===== src/rtl/result_writeback_if.sv =====
`default_nettype none
// ---------------------------------------------------------------------------
// Module : result_writeback_if
// Brief  : Avalon-MM write-only bus bundle used by the result writeback block
// Rev    : 1.0  initial release
// ---------------------------------------------------------------------------
interface result_writeback_if;
  logic [31:0] address;
  logic        write;
  logic [63:0] writedata;
  logic        waitrequest;

  modport master (
    output address,
    output write,
    output writedata,
    input  waitrequest
  );

  modport slave (
    input  address,
    input  write,
    input  writedata,
    output waitrequest
  );
endinterface : result_writeback_if
`default_nettype wire


===== src/rtl/result_writeback.sv =====
`default_nettype none
// ---------------------------------------------------------------------------
// Module : result_writeback
// Brief  : Captures DEPTH MAC result lanes and writes them out as Avalon-MM
//          beats, one lane per accepted write.
// Rev    : 1.0  initial release
// ---------------------------------------------------------------------------
module result_writeback #(
  parameter int          DEPTH      = 8,
  parameter int          DATA_WIDTH = 8,
  parameter logic [31:0] BASE_ADDR  = 32'd16
) (
  input  wire logic                            clk,
  input  wire logic                            rst_n,
  input  wire logic                            clr,
  input  wire logic                            start,
  input  wire logic                            mac_done,
  input  wire logic [DEPTH*3*DATA_WIDTH-1:0]   results,
  result_writeback_if.master                   bus,
  output logic                                 busy,
  output logic                                 wb_done,
  output logic                                 start_err
);

  localparam int c_LANE_W = 3 * DATA_WIDTH;
  localparam int c_BUF_W  = DEPTH * c_LANE_W;
  localparam int c_IDX_W  = (DEPTH > 1) ? $clog2(DEPTH) : 1;
  localparam logic [c_IDX_W-1:0] c_LAST_IDX = c_IDX_W'(DEPTH - 1);

  localparam logic [1:0] c_ST_IDLE    = 2'd0;
  localparam logic [1:0] c_ST_CAPTURE = 2'd1;
  localparam logic [1:0] c_ST_WRITE   = 2'd2;
  localparam logic [1:0] c_ST_DONE    = 2'd3;

  logic [1:0]          r_state;
  logic [1:0]          w_next_state;
  logic [c_IDX_W-1:0]  r_idx;
  logic [c_BUF_W-1:0]  r_buf;
  logic                r_start_err;

  logic                w_accept;
  logic                w_start_ok;
  logic [c_LANE_W-1:0] w_lane;
  logic [63:0]         w_lane_ext;
  logic [31:0]         w_address;
  logic                w_write;
  logic [63:0]         w_writedata;
  logic                w_busy;
  logic                w_wb_done;

  assign w_start_ok = start && mac_done;
  assign w_accept   = (r_state == c_ST_WRITE) && !bus.waitrequest;

  // State register
  always_ff @(posedge clk or negedge rst_n) begin
    if (!rst_n) begin
      r_state <= c_ST_IDLE;
    end else begin
      r_state <= w_next_state;
    end
  end

  // Next-state logic; clr wins over everything else in every state
  always_comb begin
    w_next_state = r_state;
    if (clr) begin
      w_next_state = c_ST_IDLE;
    end else begin
      case (r_state)
        c_ST_IDLE: begin
          if (w_start_ok) w_next_state = c_ST_CAPTURE;
        end
        c_ST_CAPTURE: begin
          w_next_state = c_ST_WRITE;
        end
        c_ST_WRITE: begin
          if (w_accept && (r_idx == c_LAST_IDX)) w_next_state = c_ST_DONE;
        end
        c_ST_DONE: begin
          if (w_start_ok) w_next_state = c_ST_CAPTURE;
        end
        default: begin
          w_next_state = c_ST_IDLE;
        end
      endcase
    end
  end

  // Lane index: reset in CAPTURE, stepped on each accepted beat
  always_ff @(posedge clk or negedge rst_n) begin
    if (!rst_n) begin
      r_idx <= '0;
    end else if (clr || (r_state == c_ST_CAPTURE)) begin
      r_idx <= '0;
    end else if (w_accept) begin
      r_idx <= (r_idx == c_LAST_IDX) ? '0 : r_idx + 1'b1;
    end
  end

  // Result snapshot, taken only in the single CAPTURE cycle
  always_ff @(posedge clk or negedge rst_n) begin
    if (!rst_n) begin
      r_buf <= '0;
    end else if (r_state == c_ST_CAPTURE) begin
      r_buf <= results;
    end
  end

  always_ff @(posedge clk or negedge rst_n) begin
    if (!rst_n) begin
      r_start_err <= 1'b0;
    end else if (clr) begin
      r_start_err <= 1'b0;
    end else if ((r_state == c_ST_IDLE) && start && !mac_done) begin
      r_start_err <= 1'b1;
    end
  end

  assign w_lane = r_buf[32'(r_idx) * c_LANE_W +: c_LANE_W];

  generate
    if (c_LANE_W < 64) begin : g_pad
      assign w_lane_ext = {{(64 - c_LANE_W){1'b0}}, w_lane};
    end else begin : g_nopad
      assign w_lane_ext = w_lane[63:0];
    end
  endgenerate

  // Outputs decode straight from state so reset drops write without a clock
  always_comb begin
    w_address   = BASE_ADDR;
    w_write     = 1'b0;
    w_writedata = 64'd0;
    w_busy      = 1'b0;
    w_wb_done   = 1'b0;
    case (r_state)
      c_ST_CAPTURE: begin
        w_busy = 1'b1;
      end
      c_ST_WRITE: begin
        w_busy      = 1'b1;
        w_write     = 1'b1;
        w_address   = BASE_ADDR + 32'(r_idx);
        w_writedata = w_lane_ext;
      end
      c_ST_DONE: begin
        w_wb_done = 1'b1;
      end
      default: begin
        w_busy = 1'b0;
      end
    endcase
  end

  assign bus.address   = w_address;
  assign bus.write     = w_write;
  assign bus.writedata = w_writedata;
  assign busy          = w_busy;
  assign wb_done       = w_wb_done;
  assign start_err     = r_start_err;

endmodule : result_writeback
`default_nettype wire


===== src/flat_wrapper.sv =====
// flat-port wrapper written by rule: the top's interface ports become plain ports
module result_writeback_flat 
#(
  parameter int          DEPTH      = 8,
  parameter int          DATA_WIDTH = 8,
  parameter logic [31:0] BASE_ADDR  = 32'd16
)
  (clk, rst_n, clr, start, mac_done, results, busy, wb_done, start_err, bus_address, bus_write, bus_writedata, bus_waitrequest);
  result_writeback_if bus_i ();
  input  wire logic clk;
  input  wire logic rst_n;
  input  wire logic clr;
  input  wire logic start;
  input  wire logic mac_done;
  input  wire logic [DEPTH*3*DATA_WIDTH-1:0] results;
  output logic busy;
  output logic wb_done;
  output logic start_err;
  output wire logic [$bits(bus_i.address)-1:0] bus_address;
  output wire logic [$bits(bus_i.write)-1:0] bus_write;
  output wire logic [$bits(bus_i.writedata)-1:0] bus_writedata;
  input wire logic [$bits(bus_i.waitrequest)-1:0] bus_waitrequest;
  assign bus_address = bus_i.address;
  assign bus_write = bus_i.write;
  assign bus_writedata = bus_i.writedata;
  assign bus_i.waitrequest = bus_waitrequest;
  result_writeback #(.DEPTH(DEPTH), .DATA_WIDTH(DATA_WIDTH), .BASE_ADDR(BASE_ADDR)) u_core (.clk(clk), .rst_n(rst_n), .clr(clr), .start(start), .mac_done(mac_done), .results(results), .bus(bus_i), .busy(busy), .wb_done(wb_done), .start_err(start_err));
endmodule

===== config.mk =====
export PLATFORM = asap7
export DESIGN_NAME = result_writeback_flat
export DESIGN_NICKNAME = d
export VERILOG_FILES = /design/src/rtl/result_writeback_if.sv /design/src/rtl/result_writeback.sv /design/src/flat_wrapper.sv
export SDC_FILE = /design/constraint.sdc
export NUM_CORES = 1
export LEC_CHECK = 0
export CELL_PAD_IN_SITES_DETAIL_PLACEMENT = 0
export CELL_PAD_IN_SITES_GLOBAL_PLACEMENT = 1
export CORE_AREA = 1 1 18.6 18.8
export CORNER = WC
export DETAILED_ROUTE_END_ITERATION = 6
export DIE_AREA = 0 0 19.6 19.8
export DONT_BUFFER_PORTS = 1
export PLACE_DENSITY = 0.79
export SETUP_SLACK_MARGIN = 2.0
export SYNTH_ARGS = -nofsm -noshare
export SYNTH_HDL_FRONTEND = slang
export SYNTH_SLANG_ARGS = --single-unit

===== constraint.sdc =====
# times in ps, capacitances in fF
create_clock -name clk -period 460 [get_ports clk]
set_input_delay 92 -clock clk [delete_from_list [all_inputs] [get_ports clk]]
set_output_delay 92 -clock clk [all_outputs]
set_load 2 [all_outputs]

==> key figures, run 1 <==
Timing
  • Fin crit share: 1.27
  • Max-slew headroom: 0.336
  • Setup repair after global routing missed its margin: true
  • Hold Violations, Final: 0
  • Least-Margin Pin Slew: 213 ps
  • Setup TNS: -2830 ps
  • Period minus WS final: 585 ps
  • Fmax: 1710 MHz
  • Skew final: 7.68 ps
  • Final setup vio count: 26
  • Final slew viol count: 0
  • Worst hold slack: 9.47 ps
  • Worst setup margin: -125 ps

Clocking
  • CTS clk-pin slew, worst paths: 29 ps
  • H-tree depth: 4
  • Later-pin clock latency in the skew report: 129 ps
  • CTS tree: done
  • Clk sinks: 198
  • Longest Clk Path Bufs: 2
  • Root Buffer: BUFx4
  • TritonCTS buffer count: 17

Power and ir drop
  • Sw Share: 0.326
  • Peak VDD IR: 0.00269 V
  • Sw Pwr: 428 uW
  • Pleak: 2.03 uW
  • Sequential power share: 0.472
  • Clock network power share: 0.235
  • PD cells: 6630 nW/um^2
  • Logic gate share of total power: 0.293
  • Pint: 883 uW

Layout
  • Finished Layout Cells: 1,786
  • Antenna diode count: 0
  • Share of layout cells above drive strength 1: 0.299
  • Fillers: 1,571
  • Nets@finish: 1,841
  • Layout overhead on the synthesized area: 30.4%
  • Post-route cell area: 198 sq um

Place
  • Pre-CTS setup slack: 2.17 ps
  • Dpl cell area: 160 sq um
  • Final HPWL DP: 2.55 mm
  • Placed Cells: 1,381
  • Placer Congestion: 0.566
  • Port Buffers: 0

Global routing
  • First-pass GRT wire length: 5.92 mm
  • Remaining global-route overflow: 0
  • Largest net degree at the start of global routing: 199
  • Number of global-route vias before repair: 10,900
  • Total GRT Usage: 0.123

Synthesis
  • Post-synth top flop: DFFASRHQNx1
  • Area share of the largest cell type after synthesis: 0.495
  • Dominant cell type by area after synthesis: DFFASRHQNx1
  • Seq/Total Area, Yosys: 0.495
  • Main area contributors after synthesis: DFFASRHQNx1 (49%), AO21x1 (15%), NOR2x1 (11%), BUFx2 (6.0%), AND3x1 (4.7%)
  • Avg Cell Area, Syn: 0.139 sq um
  • Syn Std Cell Area: 152 sq um
  • Distinct cells, synth: 31
  • Fraction of registers with async set/reset: 1.00
  • #FFs+latches synth: 198
  • Synth warnings: 1
  • Mapped Cells: 1,094

Die
  • # rows: 65
  • DIE AREA: 388 sq um
  • Initial Util: 0.493
  • Io pins: 298
  • Die Y: 19.8 um
  • Die Width: 19.6 um
  • Core area: 308 sq um

Critical path
  • Reg2Reg Setup Slack: 12 ps
  • CP Launch Type: flop
  • Crit-path max FO: 6
  • Critical path class: flop to output port
  • Worst Setup End Kind: output port
  • Worst EP required: 368 ps
  • Arr. time, crit path: 493 ps

Detailed routing
  • Wire length per cell: 2.26 um
  • Final WL: 4.04 mm
  • Routed Antenna Nets: 0
  • Total number of vias: 12,400
  • Via density: 6.92
  • Remaining routing DRC violations: 0
  • DRT Pass-1 Iters: 4
  • Iteration-0 DRC count of the detailed router: 361

Min path
  • Hold Crit Class: input pin to flop

Status
  • Status: complete, but fails checks
  • Failing checks: setup timing

Job
  • Max_cap viols: 0
[worst paths after layout]
kind / cells after the start / startpoint / to
worst max register to register: 8 / u_core.r_state[0] / u_core.r_buf[27]
worst min-delay path: 3 / results[114] / u_core.r_buf[114]
worst max-delay path: 6 / u_core.r_idx[1] / bus_writedata[11]
max in group asynchronous: 3 / rst_n / u_core.r_buf[68]
min in group asynchronous: 3 / rst_n / u_core.r_buf[167]
worst min register to register: 2 / u_core.r_buf[40] / u_core.r_buf[40]
[logic make-up (layout without fill, tap and decap cells)]
logic type | after synthesis | count (layout) | share of synthesized area
other cells | 2 | 267 | 0.000576
buf+inv | 234 | 531 | 0.105
simple gates | 340 | 340 | 0.198
flops | 198 | 198 | 0.495
compound gates | 320 | 320 | 0.202
[repair_timing]
action | in CTS | in global routing
endpoints found under the setup margin | 55 | 146
gates cloned | 10 | 0
setup buffers | 21 | 5
hold endpoints to repair | 396 | 87
pin swaps | 11 | 8
hold buffers | 290 | 47
[through the flow]
| stage | utilization | power [uW] |
|---|---|---|
| 3_5_place_dp | 0.518 | 940 |
| 2_1_floorplan | - | 911 |
| 5_1_grt | 0.643 | 1350 |
| 3_3_place_gp | 0.518 | 936 |
| 4_1_cts | 0.626 | 1300 |
| 6_report | 0.643 | 1310 |
[cell usage after synthesis (2+ instances only)]
library cell  count
AO21x1          266
DFFASRHQNx1     198
NOR2x1          194
BUFx2           125
AND3x1           81
INVx1            81
NAND2x1          51
AO32x1           25
AO221x2          21
BUFx3            16
AO221x1           4
BUFx12f           4
BUFx4f            3
OR3x1             3
AND2x4            2
AND4x1            2
AND4x2            2
BUFx6f            2
INVx2             2
[registers in the layout, indices dropped and copies added, names as in the netlist]
name and count:
u_core.r_idx 3, u_core.start_err 1, u_core.r_state 2, u_core.r_buf 192
[layout by cell type (no fill, tap or decap), types with 2 or more instances in the layout]
cell type     netlist  layout
AND4x2              2       2
DFFASRHQNx1       198     198
INVx1              81      81
TIEHIx1             1     199
OR3x1               3       3
AND3x1             81      78
AO221x2            21      21
TIELOx1             1      68
BUFx8               0       5
AO21x1            266     266
BUFx6f              2      20
BUFx2             125     356
BUFx24              0       2
AND3x4              0       2
CKINVDCx5p33        0       3
NAND2x2             0       4
BUFx10              0      18
BUFx3              16      10
NOR2x1            194     186
NAND2x1            51      47
INVx5               0       4
INVx4               1       3
AND3x2              1       2
INVx6               0       4
BUFx4f              3       7
AO221x1             4       4
NOR2x2              0       8
AO32x1             25      25
BUFx5               0       2
BUFx12f             4      13
AND4x1              2       2
[routing by layer]
layer  vias up  global-route usage  wire (um)
M7           -                   0          0
M6           0                   0          0
M5           0              0.0401        189
M4         213              0.0362        463
M3        1029               0.236       1910
M2        6709               0.293       1470
M1        4408                   -          -
[final cells by class]
class	instances	area, sq um	area share
flip-flops and latches	198	75.1	0.379
multi-input cells	660	61.6	0.311
repair buffers	415	36.0	0.182
tie cells	267	11.7	0.0590
inverters	84	3.85	0.0194
well taps	130	3.79	0.0192
clock buffers	19	3.72	0.0188
clock inverters	13	2.22	0.0112
[critical path: stages, from the launching register on]
cell and delay (ps):
DFFASRHQNx1 101, BUFx3 48, BUFx12f 32, NOR2x1 18, AO21x1 34, AO32x1 57, AO221x2 68
[power groups by stage]
stage / registers (uW) / clock network (uW) / logic, uW
3_5_place_dp: 623 / 0 / 316
3_3_place_gp: 624 / 0 / 312
6_report: 619 / 308 / 385
5_1_grt: 626 / 324 / 405
2_1_floorplan: 612 / 0 / 299
4_1_cts: 619 / 311 / 371
Note: power is estimated with default switching activity, not from simulation.
==> run 2: changes to the inputs <==
--- a/config.mk
+++ b/config.mk
@@ -5,14 +5,15 @@
 export SDC_FILE = /design/constraint.sdc
 export NUM_CORES = 1
 export LEC_CHECK = 0
+export ABC_AREA = 1
 export CELL_PAD_IN_SITES_DETAIL_PLACEMENT = 0
 export CELL_PAD_IN_SITES_GLOBAL_PLACEMENT = 1
-export CORE_AREA = 1 1 18.6 18.8
+export CORE_AREA = 1 1 19.4 19.6
 export CORNER = WC
 export DETAILED_ROUTE_END_ITERATION = 6
-export DIE_AREA = 0 0 19.6 19.8
+export DIE_AREA = 0 0 20.4 20.6
 export DONT_BUFFER_PORTS = 1
-export PLACE_DENSITY = 0.79
+export PLACE_DENSITY = 0.8
 export SETUP_SLACK_MARGIN = 2.0
 export SYNTH_ARGS = -nofsm -noshare
 export SYNTH_HDL_FRONTEND = slang
==> run 2 against run 1 <==
Against the previous run:
- the flow still finishes with violations (setup timing)
- worst hold slack improved by 1.9 ps
- critical endpoint is now bus_writedata[19]
- combinational power rose to 2.8 times the previous value
- cell count rose by 6.8%
- register-to-register slack improved by 9 ps
- fmax rose by 2.6%
- power rose by 64%
==> key figures, run 2 <==
Critical path
  • Crit-path slowest cell: DFFASRHQNx1 (unchanged)
  • Worst Setup End Kind: output port (unchanged)
  • Buf/Inv on CP: 2 (unchanged)
  • Worst r2r path cells: 9 (was 8)
  • CP Launch Type: flop (unchanged)
  • Worst EP required: 368 ps (about the same)
  • Crit-path max cell delay: 113 ps (was 101 ps)
  • Worst-path cell chain: BUFx6f -> BUFx10 -> OR2x2 -> AOI21x1 -> OAI21x1 -> NAND2x1 (was BUFx3 -> BUFx12f -> NOR2x1 -> AO21x1 -> AO32x1 -> AO221x2)
  • R2R Path End: u_core.r_buf[88] (was u_core.r_buf[27])
  • Critical path class: flop to output port (unchanged)
  • Crit path max-delay family: flip-flops (was compound AO/OA/AOI/OAI gates)
  • RR Startpoint: u_core.r_state[1] (was u_core.r_state[0])
  • Reg2Reg Setup Slack: 21 ps (was 12 ps)
  • Crit-path max FO: 31 (was 6)
  • Crit path launch: u_core.r_idx[0] (was u_core.r_idx[1])
  • Stages on the worst setup path: 6 (unchanged)
  • Arr. time, crit path: 478 ps (was 493 ps)

Layout
  • Max FFs per register: 192 (unchanged)
  • Most frequent cells in the layout: BUFx2 (327), TIEHIx1 (199), DFFASRHQNx1 (198) (was BUFx2 (356), AO21x1 (266), TIEHIx1 (199))
  • Layout overhead on the synthesized area: 25.1% (was 30.4%)
  • Share of layout cells above drive strength 1: 0.355 (was 0.299)
  • Top flop regs: u_core.r_buf: 192 flops, u_core.r_idx: 3 flops, u_core.r_state: 2 flops (unchanged)
  • Reg with most FFs: u_core.r_buf (unchanged)
  • Antenna diode count: 0 (unchanged)
  • Nets@finish: 1,958 (was 1,841)
  • Commonest non-fill, non-tap cell in the layout: BUFx2 (unchanged)
  • Fin util: 0.621 (was 0.643)

Global routing
  • Remaining global-route overflow: 0 (unchanged)
  • First-pass GRT wire length: 6.48 mm (was 5.92 mm)
  • Total GRT Usage: 0.124 (was 0.123)
  • Number of global-route vias before repair: 11,800 (was 10,900)
  • Largest net degree at the start of global routing: 199 (unchanged)

Die
  • Die Y: 20.6 um (was 19.8 um)
  • Initial Util: 0.497 (was 0.493)
  • DIE AREA: 420 sq um (was 388 sq um)
  • # rows: 68 (was 65)
  • Core area: 337 sq um (was 308 sq um)
  • Io pins: 298 (unchanged)
  • Die Width: 20.4 um (was 19.6 um)

Clocking
  • Longest Clk Path Bufs: 2 (unchanged)
  • H-tree depth: 4 (unchanged)
  • Root Buffer: BUFx4 (unchanged)
  • CTS tree: done (unchanged)
  • Later-pin clock latency in the skew report: 129 ps (about the same)
  • Clk sinks: 198 (unchanged)
  • CTS clk-pin slew, worst paths: 28 ps (was 29 ps)
  • TritonCTS buffer count: 17 (unchanged)

Timing
  • Worst hold slack: 11.4 ps (was 9.47 ps)
  • Period minus WS final: 570 ps (was 585 ps)
  • Setup repair after global routing missed its margin: true (unchanged)
  • Setup TNS: -2444 ps (was -2830 ps)
  • Hold Violations, Final: 0 (unchanged)
  • Fmax: 1750 MHz (was 1710 MHz)
  • Fin crit share: 1.24 (was 1.27)
  • Final setup vio count: 27 (was 26)
  • Least-Margin Pin Slew: 145 ps (was 213 ps)
  • Skew final: 9.44 ps (was 7.68 ps)
  • Worst setup margin: -110 ps (was -125 ps)
  • Final slew viol count: 0 (unchanged)
  • Max-slew headroom: 0.548 (was 0.336)

Detailed routing
  • Iteration-0 DRC count of the detailed router: 351 (was 361)
  • Final WL: 4.37 mm (was 4.04 mm)
  • Via density: 6.66 (was 6.92)
  • Routed Antenna Nets: 0 (unchanged)
  • DRT Pass-1 Iters: 6 (was 4)
  • Wire length per cell: 2.29 um (was 2.26 um)
  • Total number of vias: 12,700 (was 12,400)
  • Remaining routing DRC violations: 0 (unchanged)

Synthesis
  • Mapped Cells: 1,245 (was 1,094)
  • Commonest cells post-synth: DFFASRHQNx1 (198), NAND2x1 (174), BUFx2 (111) (was AO21x1 (266), DFFASRHQNx1 (198), NOR2x1 (194))
  • Post-synth top flop: DFFASRHQNx1 (unchanged)
  • Synth warnings: 1 (unchanged)
  • Seq/Total Area, Yosys: 0.448 (was 0.495)
  • Dominant cell type by area after synthesis: DFFASRHQNx1 (unchanged)
  • Syn Std Cell Area: 167 sq um (was 152 sq um)
  • Fraction of registers with async set/reset: 1.00 (unchanged)
  • Main area contributors after synthesis: DFFASRHQNx1 (45%), NAND2x1 (9.1%), OAI21x1 (7.0%), OA21x2 (6.1%), AND3x1 (5.1%) (was DFFASRHQNx1 (49%), AO21x1 (15%), NOR2x1 (11%), BUFx2 (6.0%), AND3x1 (4.7%))
  • Top-count cell post-synth: DFFASRHQNx1 (was AO21x1)
  • Avg Cell Area, Syn: 0.134 sq um (was 0.139 sq um)
  • Area share of the largest cell type after synthesis: 0.448 (was 0.495)
  • #FFs+latches synth: 198 (unchanged)
  • Distinct cells, synth: 25 (was 31)

Status
  • Status: complete, but fails checks (unchanged)
  • Failing checks: setup timing (unchanged)

Min path
  • Hold path endpoint: u_core.r_buf[133] (was u_core.r_buf[114])
  • Hold Crit Class: input pin to flop (unchanged)
  • Worst hold path depth: 3 (unchanged)
  • Worst Min Path Start: results[133] (was results[114])

Place
  • Placer Congestion: 0.562 (was 0.566)
  • Final HPWL DP: 3.08 mm (was 2.55 mm)
  • Pre-CTS setup slack: 28.0 ps (was 2.17 ps)
  • Port Buffers: 0 (unchanged)

Power and ir drop
  • Total power: 2160 uW (was 1310 uW)
  • Pleak: 2.17 uW (was 2.03 uW)
  • Peak VDD IR: 0.00316 V (was 0.00269 V)
  • PD cells: 10,300 nW/um^2 (was 6630 nW/um^2)

Job
  • Max_cap viols: 0 (unchanged)
run 2: how the worst max path moves through the flow:
| stage | endpoint | slack [ps] |
|---|---|---|
| after floorplan | bus_writedata[10] | 37 |
| after global placement | bus_writedata[9] | 27 |
| after detailed placement | bus_writedata[9] | 28 |
| after CTS | bus_writedata[11] | -113 |
| after global routing | bus_writedata[19] | -130 |
| final | bus_writedata[19] | -110 |
run 2: metal layers:
layer	global-route usage	up-vias	wire length, um	share of wire
M1	-	4689	-	-
M2	0.280	6854	1510	0.34
M3	0.256	966	2210	0.51
M4	0.0371	197	474	0.11
M5	0.0363	0	178	0.041
M6	0	0	0	0
M7	0	-	0	0
run 2: final cells by class:
cell class	count	area, sq um
Timing Repair Buffer	389	34.2
Tie cell	267	11.7
Sequential cell	198	75.1
Multi-Input combinational cell	779	74.6
Clock inverter	5	0.437
Tap cell	136	3.97
Fill cell	1779	128
Clock buffer	26	4.62
Inverter	108	4.81
run 2: report_power, final:
part / switching (uW) / leakage [uW] / internal [uW] / total [uW]
sequential: 102 / 0.488 / 687 / 789
clock: 140 / 0.0997 / 163 / 304
combinational: 545 / 1.58 / 517 / 1060
run 2: timing repair:
action / 4_1_cts / 5_1_grt
cloned: 3 / 4
endpoints found under the hold margin: 396 / 28
endpoints found under the setup margin: 28 / 203
setup buffers: 17 / 6
hold buffers: 295 / 9
pin swaps: 5 / 7
run 2: through the flow:
stage | area, sq um | instances
after floorplan | 179 | 1510
after global placement | 176 | 1542
after detailed placement | 176 | 1542
after CTS | 206 | 1888
after global routing | 209 | 1908
final | 209 | 1908
run 2: worst min-delay path, delay by kind of cell:
family / cells / cell delay, ps
buf+inv: 1 / 23
simple gates: 1 / 22
compound gates: 1 / 26
run 2: logic make-up after synthesis:
group	share of synthesized area
AND/OR/NAND/NOR	0.229
AO/OA/AOI/OAI	0.216
buffers and inverters	0.106
flip-flops	0.448
other	0.000523
XOR/XNOR	0.000958
==> run 3: changes to the inputs <==
--- a/config.mk
+++ b/config.mk
@@ -13,7 +13,7 @@
 export DETAILED_ROUTE_END_ITERATION = 6
 export DIE_AREA = 0 0 20.4 20.6
 export DONT_BUFFER_PORTS = 1
-export PLACE_DENSITY = 0.8
+export PLACE_DENSITY = 0.94
 export SETUP_SLACK_MARGIN = 2.0
 export SYNTH_ARGS = -nofsm -noshare
 export SYNTH_HDL_FRONTEND = slang
==> run 3 against run 2 <==
Against the previous run:
- the flow still finishes with violations (setup timing)
- register-to-register slack got worse by 11 ps
- critical path depth rose by 1
- flip-flop and latch count did not move
- wire length rose by 4.3%
- largest cell class unchanged
- die area did not move
- sequential share of layout area fell by 0.40 points
- sequential power barely moved
- worst hold slack got worse by 2.4 ps
- worst setup slack improved by 8.8 ps
- non-clock buffer count rose by 6
==> key figures, run 3 (synthesized netlist as in run 2, its figures left out) <==
Detailed routing
  • Iteration-0 DRC count of the detailed router: 307 (was 351)
  • Total number of vias: 13,100 (was 12,700)
  • Wire length per cell: 2.38 um (was 2.29 um)
  • M3 wire length: 2.34 mm (was 2.21 mm)
  • DRT Pass-1 Iters: 4 (was 6)
  • Routed Antenna Nets: 0 (unchanged)
  • Final WL: 4.56 mm (was 4.37 mm)
  • Remaining routing DRC violations: 0 (unchanged)
  • Routed length on M4: 640 um (was 474 um)
  • M2 wire length: 1.40 mm (was 1.51 mm)
  • Via density: 6.86 (was 6.66)

Job
  • Max_cap viols: 0 (unchanged)

Die
  • Initial Util: 0.497 (unchanged)
  • Core area: 337 sq um (unchanged)
  • Die Y: 20.6 um (unchanged)
  • Die Width: 20.4 um (unchanged)
  • DIE AREA: 420 sq um (unchanged)
  • Io pins: 298 (unchanged)
  • # rows: 68 (unchanged)

Critical path
  • Crit-path slowest cell: DFFASRHQNx1 (unchanged)
  • Crit path max-delay family: buffers and inverters (was flip-flops)
  • CP Launch Type: flop (unchanged)
  • Most frequent CP cell: BUFx12f
  • Crit-path max FO: 6 (was 31)
  • Worst-path cell chain: BUFx6f -> BUFx12f -> BUFx12f -> OR2x2 -> AOI21x1 -> OAI21x1 -> NAND2x1 (was BUFx6f -> BUFx10 -> OR2x2 -> AOI21x1 -> OAI21x1 -> NAND2x1)
  • Worst Setup End Kind: output port (unchanged)
  • Critical path class: flop to output port (unchanged)
  • Crit-path max cell delay: 94 ps (was 113 ps)
  • Arr. time, crit path: 469 ps (was 478 ps)
  • Worst EP required: 368 ps (about the same)
  • Buf/Inv on CP: 3 (was 2)

Global routing
  • Largest net degree at the start of global routing: 199 (unchanged)
  • Number of global-route vias before repair: 12,100 (was 11,800)
  • First-pass GRT wire length: 6.72 mm (was 6.48 mm)
  • Total GRT Usage: 0.129 (was 0.124)
  • Remaining global-route overflow: 0 (unchanged)

Timing
  • Least-Margin Pin Slew: 152 ps (was 145 ps)
  • Fmax: 1780 MHz (was 1750 MHz)
  • Skew final: 8.98 ps (was 9.44 ps)
  • Setup repair after global routing missed its margin: true (unchanged)
  • Period minus WS final: 561 ps (was 570 ps)
  • Final slew viol count: 0 (unchanged)
  • Worst hold slack: 8.98 ps (was 11.4 ps)
  • Fin crit share: 1.22 (was 1.24)
  • Worst setup margin: -101 ps (was -110 ps)
  • Max-slew headroom: 0.524 (was 0.548)
  • Hold Violations, Final: 0 (unchanged)
  • Final setup vio count: 27 (unchanged)

Layout
  • Antenna diode count: 0 (unchanged)
  • Fin util: 0.628 (was 0.621)
  • Layout overhead on the synthesized area: 26.5% (was 25.1%)
  • Nets@finish: 1,964 (was 1,958)
  • Share of layout cells above drive strength 1: 0.358 (was 0.355)
  • Finished Layout Cells: 1,913 (was 1,908)
  • Commonest non-fill, non-tap cell in the layout: BUFx2 (unchanged)
  • Most frequent cells in the layout: BUFx2 (318), TIEHIx1 (199), DFFASRHQNx1 (198) (was BUFx2 (327), TIEHIx1 (199), DFFASRHQNx1 (198))
  • Fillers: 1,497 (was 1,779)
  • Top flop regs: u_core.r_buf: 192 flops, u_core.r_idx: 3 flops, u_core.r_state: 2 flops (unchanged)
  • Reg with most FFs: u_core.r_buf (unchanged)
  • Max FFs per register: 192 (unchanged)

Power and ir drop
  • PD cells: 10,300 nW/um^2 (about the same)
  • Pleak: 2.25 uW (was 2.17 uW)
  • Peak VDD IR: 0.00352 V (was 0.00316 V)

Status
  • Status: complete, but fails checks (unchanged)
  • Failing checks: setup timing (unchanged)

Place
  • Placed Cells: 1,547 (was 1,542)
  • Placer Congestion: 0.574 (was 0.562)
  • Final HPWL DP: 3.07 mm (was 3.08 mm)
  • Port Buffers: 0 (unchanged)

Min path
  • Hold Crit Class: input pin to flop (unchanged)

Clocking
  • Longest Clk Path Bufs: 2 (unchanged)
  • Clk sinks: 198 (unchanged)
  • Root Buffer: BUFx4 (unchanged)
  • H-tree depth: 4 (unchanged)
  • Later-pin clock latency in the skew report: 130 ps (was 129 ps)
  • CTS tree: done (unchanged)
  • TritonCTS buffer count: 17 (unchanged)
  • CTS clk-pin slew, worst paths: 28 ps (about the same)
[run 3: worst reg2reg max path: stages, from the launching register on]
cell and delay [ps]:
DFFASRHQNx1 108, BUFx3 44, BUFx6f 28, INVx5 12, BUFx3 37, NAND2x2 24
BUFx5 57, BUFx6f 51, NAND2x1 21, OA21x2 34
[run 3: layout make-up]
class / instances / area (sq um) / share of cell area
Sequential cell: 198 / 75.1 / 0.354
Clock buffer: 22 / 4.30 / 0.0203
Inverter: 108 / 4.83 / 0.0228
Multi-Input combinational cell: 779 / 74.8 / 0.353
Timing Repair Buffer: 395 / 36.4 / 0.172
Tap cell: 136 / 3.97 / 0.0187
Clock inverter: 8 / 0.787 / 0.00372
Tie cell: 267 / 11.7 / 0.0551
[run 3: timing repair]
item                                    in CTS  in global routing
endpoints found under the setup margin      30                211
endpoints found under the hold margin      396                 63
pin swaps                                   15                 28
cloned                                       8                  5
setup buffers                               20                  3
hold buffers                               297                  3
[run 3: path summary, 6_finish.rpt]
path                              startpoint                end  slack, ps  cells after the start
setup reg to reg           u_core.r_state[0]   u_core.r_buf[81]         10                      9
min in group asynchronous              rst_n  u_core.r_buf[159]         13                      3
hold reg to reg             u_core.r_buf[89]   u_core.r_buf[89]        101                      2
max in group asynchronous              rst_n  u_core.r_buf[124]        327                      4
setup / recovery             u_core.r_idx[0]  bus_writedata[11]       -101                      7
hold / removal                   results[28]   u_core.r_buf[28]          9                      3
[run 3: stage by stage]
step | worst slack, ps | power [uW] | setup TNS (ps) | cell area [sq um]
after detailed placement | 25.2 | 1760 | 0 | 177
after global placement | 29.6 | 1740 | 0 | 177
final | -101 | 2190 | -2348 | 212
after floorplan | 37.1 | 1650 | 0 | 179
after CTS | -114 | 2150 | -2753 | 208
after global routing | -117 | 2260 | -2839 | 212
[run 3: layer usage]
| layer | global-route usage | part of all wire |
|---|---|---|
| M5 | 0.0355 | 0.039 |
| M6 | 0 | 0 |
| M2 | 0.281 | 0.31 |
| M3 | 0.275 | 0.51 |
| M7 | 0 | 0 |
| M4 | 0.0405 | 0.14 |
[run 3: power breakdown]
part	switching [uW]	internal [uW]
clock network	147	159
logic	558	533
registers	105	686
